`config.mk`:
```
export PLATFORM = asap7
export DESIGN_NAME = palette_lookup_arbiter
export DESIGN_NICKNAME = d
export VERILOG_FILES = /design/src/rtl/palette_lookup_arbiter.sv
export SDC_FILE = /design/constraint.sdc
export NUM_CORES = 1
export LEC_CHECK = 0
export BUFFER_PORTS_ARGS = -buffer_cell BUFx4_ASAP7_75t_R
export CORE_UTILIZATION = 35
export CORNER = TC
export CTS_CLUSTER_SIZE = 25
export DETAILED_ROUTE_END_ITERATION = 6
export GPL_TIMING_DRIVEN = 0
export SKIP_CTS_REPAIR_TIMING = 1
export SKIP_LAST_GASP = 1
export SLEW_MARGIN = 30
export SYNTH_ARGS = -nofsm -noshare
export SYNTH_HDL_FRONTEND = slang
export SYNTH_SLANG_ARGS = --single-unit
```
`constraint.sdc`:
```
# times in ps, capacitances in fF
create_clock -name Clk -period 410 [get_ports Clk]
set_input_delay 41 -clock Clk [delete_from_list [all_inputs] [get_ports Clk]]
set_output_delay 41 -clock Clk [all_outputs]
set_load 5 [all_outputs]
```
`src/rtl/palette_lookup_arbiter.sv`:
```
// Round-robin arbiter sharing one palette ROM between pixel requesters.
// Grant is combinational; the colour returns to the winner two cycles after its grant.
module palette_lookup_arbiter #(
  parameter int N_REQ = 4,
  parameter int IDX_W = 4,
  parameter int CW    = 4
) (
  input  logic                   Clk,
  input  logic                   Reset_n,
  input  logic                   flush,
  input  logic [N_REQ-1:0]       req,
  input  logic [N_REQ*IDX_W-1:0] index,
  output logic [N_REQ-1:0]       gnt,
  output logic [IDX_W-1:0]       pal_index,
  input  logic [CW-1:0]          pal_red,
  input  logic [CW-1:0]          pal_green,
  input  logic [CW-1:0]          pal_blue,
  output logic [N_REQ-1:0]       rsp_valid,
  output logic [CW-1:0]          rsp_red,
  output logic [CW-1:0]          rsp_green,
  output logic [CW-1:0]          rsp_blue,
  output logic                   busy
);

  localparam int PW = (N_REQ > 1) ? $clog2(N_REQ) : 1;

  logic [PW-1:0]    rr_ptr_q, rr_ptr_d;
  logic [PW-1:0]    winner;
  logic [PW:0]      cand;
  logic             accept;
  logic [IDX_W-1:0] pal_index_q, win_index;
  logic             s1_valid_q;
  logic [PW-1:0]    s1_owner_q;
  logic [N_REQ-1:0] rsp_valid_q;
  logic [3*CW-1:0]  rsp_rgb_q;

  // Scan from the pointer, wrapping; the first requester found wins.
  always_comb begin
    winner = '0;
    accept = 1'b0;
    cand   = '0;
    for (int k = 0; k < N_REQ; k++) begin
      cand = {1'b0, rr_ptr_q} + (PW+1)'(k);
      if (cand >= (PW+1)'(N_REQ)) cand = cand - (PW+1)'(N_REQ);
      if (!accept && !flush && req[cand[PW-1:0]]) begin
        accept = 1'b1;
        winner = cand[PW-1:0];
      end
    end
  end

  always_comb begin
    win_index = '0;
    for (int i = 0; i < N_REQ; i++) begin
      if (winner == PW'(i)) win_index = index[i*IDX_W +: IDX_W];
    end
  end

  assign gnt      = accept ? (N_REQ'(1) << winner) : '0;
  assign rr_ptr_d = (winner == PW'(N_REQ-1)) ? '0 : winner + 1'b1;

  always_ff @(posedge Clk or negedge Reset_n) begin
    if (!Reset_n) begin
      rr_ptr_q    <= '0;
      pal_index_q <= '0;
      s1_valid_q  <= 1'b0;
      s1_owner_q  <= '0;
      rsp_valid_q <= '0;
      rsp_rgb_q   <= '0;
    end else if (flush) begin
      // Frame start: in-flight lookups are dropped, data registers keep their value.
      rr_ptr_q    <= '0;
      s1_valid_q  <= 1'b0;
      rsp_valid_q <= '0;
    end else begin
      if (accept) begin
        rr_ptr_q    <= rr_ptr_d;
        pal_index_q <= win_index;
        s1_owner_q  <= winner;
      end
      s1_valid_q <= accept;
      if (s1_valid_q) begin
        rsp_rgb_q   <= {pal_red, pal_green, pal_blue};
        rsp_valid_q <= N_REQ'(1) << s1_owner_q;
      end else begin
        rsp_valid_q <= '0;
      end
    end
  end

  assign pal_index = pal_index_q;
  assign rsp_valid = rsp_valid_q;
  assign rsp_red   = rsp_rgb_q[3*CW-1 -: CW];
  assign rsp_green = rsp_rgb_q[2*CW-1 -: CW];
  assign rsp_blue  = rsp_rgb_q[CW-1:0];
  assign busy      = s1_valid_q | (|rsp_valid_q);

endmodule

```
## Word-level counts from Yosys, hierarchy flattened

Index checks and enable logic that the tools add are counted.

| operators by class | value |
|---|---|
| add/sub/neg operators | 8 |
| reductions and logical operators | 16 |
| shifts and indexed selects | 2 |
| order comparisons | 8 |
| equal/unequal tests | 3 |
| muxes and demuxes | 31 |
| bitwise operators | 2 |

Operators with widths:

| cell | count |
|---|---|
| $mux 4 | 7 |
| $mux 2 | 11 |
| $lt 2x3->1 const B | 4 |
| $ge 3x3->1 const B | 3 |
| $mux 1 | 9 |
| $bmux 1 s2 | 4 |
| $shl 1x2->4 const A | 2 |
| $sub 2x1->2 const B | 4 |
| $logic_and 1x1->1 | 7 |
| $add 2x2->3 const B | 2 |
| $eq 2x2->1 const B | 2 |
| $logic_not 1->1 | 4 |
| $reduce_and 2->1 | 2 |
| $reduce_or 4->1 | 1 |
| $add 2x1->3 const B | 1 |
| $ge 2x3->1 const B | 1 |
| $add 2x1->2 const B | 1 |
| $eq 2x1->1 const B | 1 |
| $logic_not 2->1 | 1 |
| $reduce_bool 2->1 | 1 |
| $not 1->1 | 1 |
| $or 1x1->1 | 1 |

| storage, ports and cells | value |
|---|---|
| output and inout port bits | 25 |
| bits of input ports | 35 |
| flip-flop bits (word level) | 25 |

## Logic depth before layout (Yosys ltp)

Gate-level depths: netlist of the first run.

| depth | value |
|---|---|
| word-level depth | 23 |
| depth in mapped cells | 10 |
| depth with buffers taken out | 8 |

## Worst setup path before layout of the first run

Ideal clock, no wire load.

| timing | value |
|---|---|
| path type | register -> output |
| from | reg rr_ptr_q[0] |
| to | out gnt[0] |
| cell stages (with the launch flop) | 8 |
| setup slack | 79.3 ps |
| arrival time | 289.7 ps |
| required time | 369.0 ps |
| cell sequence | DFFASRHQNx1 BUFx6f AND2x2 AO21x2 AO22x1 OR4x1 BUFx2 AND3x1 |

| between the ends | value |
|---|---|
| longest elaborated chain between the ends | 20 |
| elaborated cells on any way between the ends | 43 |

Ends and longest elaborated chain:

| element | line | RTL |
|---|---|---|
| from (decl) | 27 | `logic [PW-1:0] rr_ptr_q, rr_ptr_d;` |
| from (signal assigned) | 77 | `rr_ptr_q <= rr_ptr_d;` |
| $ge 2x3->1 or $sub 2x1->2 (tied branches) | 44 | `if (cand >= (PW+1)'(N_REQ)) cand = cand - (PW+1)'(N_REQ);` |
| $mux 2 | 44 |  |
| $bmux 1 s2 | 45 | `if (!accept && !flush && req[cand[PW-1:0]]) begin` |
| $mux 1 (implied by the code) | 45 |  |
| $logic_and 1x1->1 | 45 |  |
| $mux 1 | 45 |  |
| $logic_not 1->1 | 45 |  |
| $logic_and 1x1->1 (2 in a row) | 45 |  |
| $mux 1 | 45 |  |
| $logic_not 1->1 | 45 |  |
| $logic_and 1x1->1 (2 in a row) | 45 |  |
| $mux 1 | 45 |  |
| $logic_not 1->1 | 45 |  |
| $logic_and 1x1->1 (2 in a row) | 45 |  |
| $mux 2 | 45 |  |
| $shl 1x2->4 | 59 | `assign gnt = accept ? (N_REQ'(1) << winner) : '0;` |
| $mux 4 (*) | 59 |  |
| to (decl) | 13 | `output logic [N_REQ-1:0] gnt,` |

Mark *: on every way between the ends. The rest lies on a longest branch, timed or not. The select of a mux whose other input is x is not followed.

## Final worst setup path of the first run

| timing | value |
|---|---|
| from | reg rr_ptr_q[0] |
| to | out gnt[3] |

Same word-level chain as after synthesis.

==> flow_summary.toml, run 1 <==
[layout]
n_antenna_cell = 0
layout_commonest_cell = "BUFx4"
nFillCells = 364
multiInputGateArea_sq_um = 10.4
area_growth_pct = 44.6
final_area_sq_um = 31.9
regArea_sq_um = 9.48
drive_gt1_frac = 0.452
final_nets = 295
layout_common_cells = "56 x BUFx4, 26 x INVx1, 25 x DFFASRHQNx1, 25 x TIEHIx1, 21 x AND3x1"

[sta]
skew_ps = 4.26
max_freq_mhz = 2450
rsz0062_at_grt = "yes"
tns_ps = 0
period_share = 0.995
setup_violations = 0
slew_viol_final = 0
period_needed_ps = 408
hold_viol = 0
finalWorstSetupSlack_ps = 1.87
holdWs_ps = 8.37
worstMarginPinSlew_ps = 71.2
maxSlewHeadroom = 0.778

[detailed_routing]
dr_total_vias = 1803
first_pass_iters = 3
route.detailed.drc = 0
wl_um = 475
drtIter0Drc = 69
final_antenna_net_count = 0
via_per_inst = 5.69
wl_per_cell_um = 1.50

[power]
comb_power_share = 0.711
power.switching_uw = 243
p_total_uw = 566
switching_share = 0.430
p_leak_uw = 0.0243
power.density_nw_per_um2 = 17700
seqPwrFrac = 0.235
intPower_uw = 323
ir_drop_uv = 2810
clockPowerShare = 0.054

[run_status]
status = "complete, no violations"

[setup_path]
start_kind = "flop"
arrival_ps = 367
crit_slowest_cell = "DFFASRHQNx1"
critical_path.most_common_cell = "BUFx6f"
slowest_delay_ps = 68
cp-end-kind = "primary output"
path_cells = "BUFx6f > AND2x4 > AO21x1 > AO22x2 > AO32x1 > AO221x1 > BUFx6f > AND2x2 > BUFx4"
path_buf_inv = 3
crit_type = "reg -> out"
critPathMaxFanout = 8
cp_top_family = "compound AO/OA/AOI/OAI gates"
worstPathRequired_ps = 369

[clocking]
clkTransAtPathRegs_ps = 41
tritoncts = "done"
htree_levels = 1
cts_sinks = 25
clkLatencyLatePin_ps = 49
cts_buffer_depth = 2
cts_buffers = 3
ctsRootBufferMaster = "BUFx2"

[yosys]
ys_types = 31
synth_flop_cell = "DFFASRHQNx1"
postSynthCellCount = 164
synthArstFlopShare = 1.00
ys_warn_count = 1
synthesis.area_sq_um = 22.1
ys_seq_area_frac = 0.430
synth.avg_cell_area_sq_um = 0.135
synth_seq_cells = 25

[floorplanning]
core_sq_um = 61.7
dieArea_sq_um = 98.8
die_x_um = 9.94
initial_core_util = 0.357
rows = 29
die_h_um = 9.94
ios = 60

[placement]
portBuffers = 58
postPlaceCellArea_sq_um = 30.7
post-dp-hpwl_um = 361
pre_cts_ws_ps = 46.3
place.gp.congestion = 0.488

[global_route]
grt_usage = 0.0579
grt_pass1_wl_um = 743
grt_pass1_vias = 1686
grt_start_max_net_pins = 26
overflow = 0

[min_path]
hp-class = "in -> async"

[job]
drv_cap = 0
## registers in the layout (all words and copies together) (netlist names)
register / cells
pal_index: 4
rr_ptr_q: 2
rsp_rgb_q: 12
rsp_valid: 4
s1_owner_q: 2
s1_valid_q: 1
## final cells by class
| class | count | share of cell area |
|---|---|---|
| clock buffer | 4 | 0.00914 |
| timing repair buffer | 67 | 0.212 |
| buffer | 9 | 0.0315 |
| sequential | 25 | 0.297 |
| inverter | 27 | 0.0384 |
| tie | 25 | 0.0343 |
| tap | 58 | 0.0530 |
| multi-input combinational | 102 | 0.324 |
## synth_stat cells, types with 2 or more instances
library cell / count / area share
AO22x1: 2 / 0.012
AND2x2: 18 / 0.071
BUFx6f: 4 / 0.026
AO21x1: 12 / 0.048
OA21x2: 3 / 0.014
NOR2x1: 6 / 0.024
OAI21x1: 5 / 0.026
OR4x1: 6 / 0.028
BUFx2: 4 / 0.013
AO21x2: 6 / 0.028
OA211x2: 2 / 0.011
DFFASRHQNx1: 25 / 0.43
AO22x2: 2 / 0.013
AND2x4: 2 / 0.013
AOI22x1: 2 / 0.013
AOI211x1: 2 / 0.016
AND3x1: 21 / 0.083
INVx1: 26 / 0.052
OR3x1: 4 / 0.016
## stage by stage
stage	std cells	utilization
after floorplan	188	-
after detailed placement	304	0.498
final	317	0.517
after global placement	304	0.498
after global routing	317	0.517
after CTS	308	0.502
## logic make-up (layout without fill, tap and decap cells)
kind of cell / after synthesis / count (layout) / synth area share
buffers and inverters: 36 / 107 / 0.0998
AOI/OAI and AO/OA: 42 / 42 / 0.220
other: 1 / 25 / 0.00198
DFF: 25 / 25 / 0.430
and+or+nand+nor: 60 / 60 / 0.249
## worst register-to-register path, stage by stage, from the launching register on
cell         delay (ps)
DFFASRHQNx1          68
BUFx6f               27
AND2x2               23
AO21x2               31
AO22x1               35
OAI21x1              19
AOI221x1             39
BUFx6f               33
BUFx3                19
AND3x1               16
OR4x1                36
AO21x2               25
## layer usage
metal  global-route usage  up-vias  routed length (um)
M7                      0        -                   0
M6                      0        0                   0
M5                 0.0220        0                  13
M4                 0.0269       16                  60
M3                  0.103      102                 208
M2                  0.134      966                 193
M1                      -      719                   -
## worst paths after layout
check | end | cells past startpoint | slack (ps) | start
max | gnt[3] | 9 | 2 | rr_ptr_q[0]$_DFFE_PN0P_
min | rsp_rgb_q[1]$_DFFE_PN0P_ | 2 | 8 | Reset_n
max reg2reg | pal_index[1]$_DFFE_PN0P_ | 11 | 40 | rr_ptr_q[0]$_DFFE_PN0P_
min reg2reg | s1_owner_q[0]$_DFFE_PN0P_ | 1 | 62 | s1_owner_q[0]$_DFFE_PN0P_
max in group asynchronous | s1_owner_q[1]$_DFFE_PN0P_ | 2 | 377 | Reset_n
min in group Clk | rr_ptr_q[1]$_DFFE_PN0P_ | 3 | 13 | flush
## power by group through the flow
stage | registers [uW] | clock network (uW) | logic (uW)
2_1_floorplan | 134 | 0 | 284
3_3_place_gp | 136 | 0 | 378
3_5_place_dp | 136 | 0 | 377
4_1_cts | 133 | 31.9 | 379
5_1_grt | 135 | 33.7 | 419
6_report | 133 | 30.6 | 403
Note: power is estimated with default switching activity, not from simulation.
==> inputs of run 2 (changes only) <==
- MAX_ROUTING_LAYER: default -> M5
==> run 2 against run 1 <==
Register-to-register slack barely moved. Utilization did not move. Maximum frequency fell by 0.11%. Final area did not move. Critical path depth did not move. Combinational power barely moved. Sequential share of layout area did not move. Clock power barely moved. Sequential power barely moved. Non-clock buffer count did not move. First-iteration DRC count fell by 26%.
==> flow_summary.toml, run 2 (same netlist as run 1, synthesis figures left out) <==
[detailed_routing]
top_layer = "M5"
final_antenna_net_count = 0
drtIter0Drc = 51
wl_m2_um = 198
dr_total_vias = 1808
via_per_inst = 5.70
wl_per_cell_um = 1.50
dr_wl_m4_um = 52
dr_wl_m3_um = 207
wl_um = 475
route.detailed.drc = 0
first_pass_iters = 2

[layout]
final_area_sq_um = 31.9
layoutNonFillerInstCount = 317
nFillCells = 364
layout_common_cells = "56 x BUFx4, 26 x INVx1, 25 x DFFASRHQNx1, 25 x TIEHIx1, 21 x AND3x1"
largest_reg_flops = 12
area_growth_pct = 44.6
largest-register = "rsp_rgb_q"
drive_gt1_frac = 0.452
fin_util = 0.517
final_nets = 295
layout_commonest_cell = "BUFx4"
n_antenna_cell = 0

[sta]
rsz0062_at_grt = "yes"
max_freq_mhz = 2450
period_needed_ps = 409
worstMarginPinSlew_ps = 70.9
maxSlewHeadroom = 0.778
period_share = 0.997
tns_ps = 0
holdWs_ps = 7.83
hold_viol = 0
setup_violations = 0
slew_viol_final = 0
skew_ps = 4.54

[setup_path]
crit_slowest_cell = "DFFASRHQNx1"
arrival_ps = 368
cp_top_family = "compound AO/OA/AOI/OAI gates"
timing.rr.end = "pal_index[1]$_DFFE_PN0P_"
critPathMaxFanout = 8
crit_cells = 9
path_cells = "BUFx6f > AND2x4 > AO21x1 > AO22x2 > AO32x1 > AO221x1 > BUFx6f > AND2x2 > BUFx4"
critical_path.most_common_cell = "BUFx6f"
worstRegToRegCells = 11
cp-end-kind = "primary output"
start_kind = "flop"
path_buf_inv = 3
reg2reg_slack_ps = 40
slowest_delay_ps = 68
worstPathRequired_ps = 369
crit_type = "reg -> out"
r2r-start = "rr_ptr_q[0]$_DFFE_PN0P_"

[clocking]
tritoncts = "done"
ctsRootBufferMaster = "BUFx2"
cts_sinks = 25
cts_buffer_depth = 2
clkTransAtPathRegs_ps = 41
htree_levels = 1
clkLatencyLatePin_ps = 49
cts_buffers = 3

[job]
drv_cap = 0

[global_route]
grt_pass1_wl_um = 743
grt_usage = 0.0754
grt_start_max_net_pins = 26
overflow = 0
grt_pass1_vias = 1678

[power]
ir_drop_uv = 2810
power.density_nw_per_um2 = 17700
p_leak_uw = 0.0243

[placement]
postPlaceCellArea_sq_um = 30.7
post-dp-hpwl_um = 361
dp_cells = 304
portBuffers = 58
place.gp.congestion = 0.528

[min_path]
hp-class = "in -> async"

[floorplanning]
ios = 60
initial_core_util = 0.357
dieArea_sq_um = 98.8
die_h_um = 9.94
rows = 29
die_x_um = 9.94
core_sq_um = 61.7

[run_status]
status = "complete, no violations"
## run 2: cell counts in the layout (fill, tap and decap cells not counted)
No cell type changed its count.
## run 2: stage by stage
step	power [uW]	setup slack (ps)
2_1_floorplan	418	79.3
3_3_place_gp	513	46.4
3_5_place_dp	513	46.2
4_1_cts	544	-17.7
5_1_grt	587	-13.8
6_report	566	1.42
## run 2: worst max-delay path by stage
| stage | startpoint | endpoint | slack [ps] |
|---|---|---|---|
| after detailed placement | rr_ptr_q[0]$_DFFE_PN0P_ | gnt[0] | 46 |
| final | rr_ptr_q[0]$_DFFE_PN0P_ | gnt[3] | 1 |
| after global placement | rr_ptr_q[0]$_DFFE_PN0P_ | gnt[0] | 46 |
| after global routing | rr_ptr_q[0]$_DFFE_PN0P_ | gnt[1] | -14 |
| after floorplan | rr_ptr_q[0]$_DFFE_PN0P_ | gnt[0] | 79 |
| after CTS | rr_ptr_q[0]$_DFFE_PN0P_ | gnt[0] | -18 |
## run 2: cell type report
class | count | area, sq um | share of cell area
buffer | 9 | 1.01 | 0.0315
clock buffer | 4 | 0.292 | 0.00914
inverter | 27 | 1.22 | 0.0384
multi-input combinational | 102 | 10.4 | 0.324
sequential | 25 | 9.48 | 0.297
tap | 58 | 1.69 | 0.0530
tie | 25 | 1.09 | 0.0343
timing repair buffer | 67 | 6.77 | 0.212
## run 2: per-layer routing
layer,vias to the layer above,GRT usage
M1,719,-
M7,-,-
M5,0,0.0237
M3,104,0.102
M6,0,-
M2,969,0.138
M4,16,0.0215
## run 2: power breakdown
| group | switching [uW] | leakage, uW | total [uW] | internal, uW |
|---|---|---|---|---|
| Combinational | 205 | 0.0197 | 403 | 197 |
| Clock | 20.6 | 0.000273 | 30.6 | 10.0 |
| Sequential | 17.4 | 0.00424 | 133 | 115 |
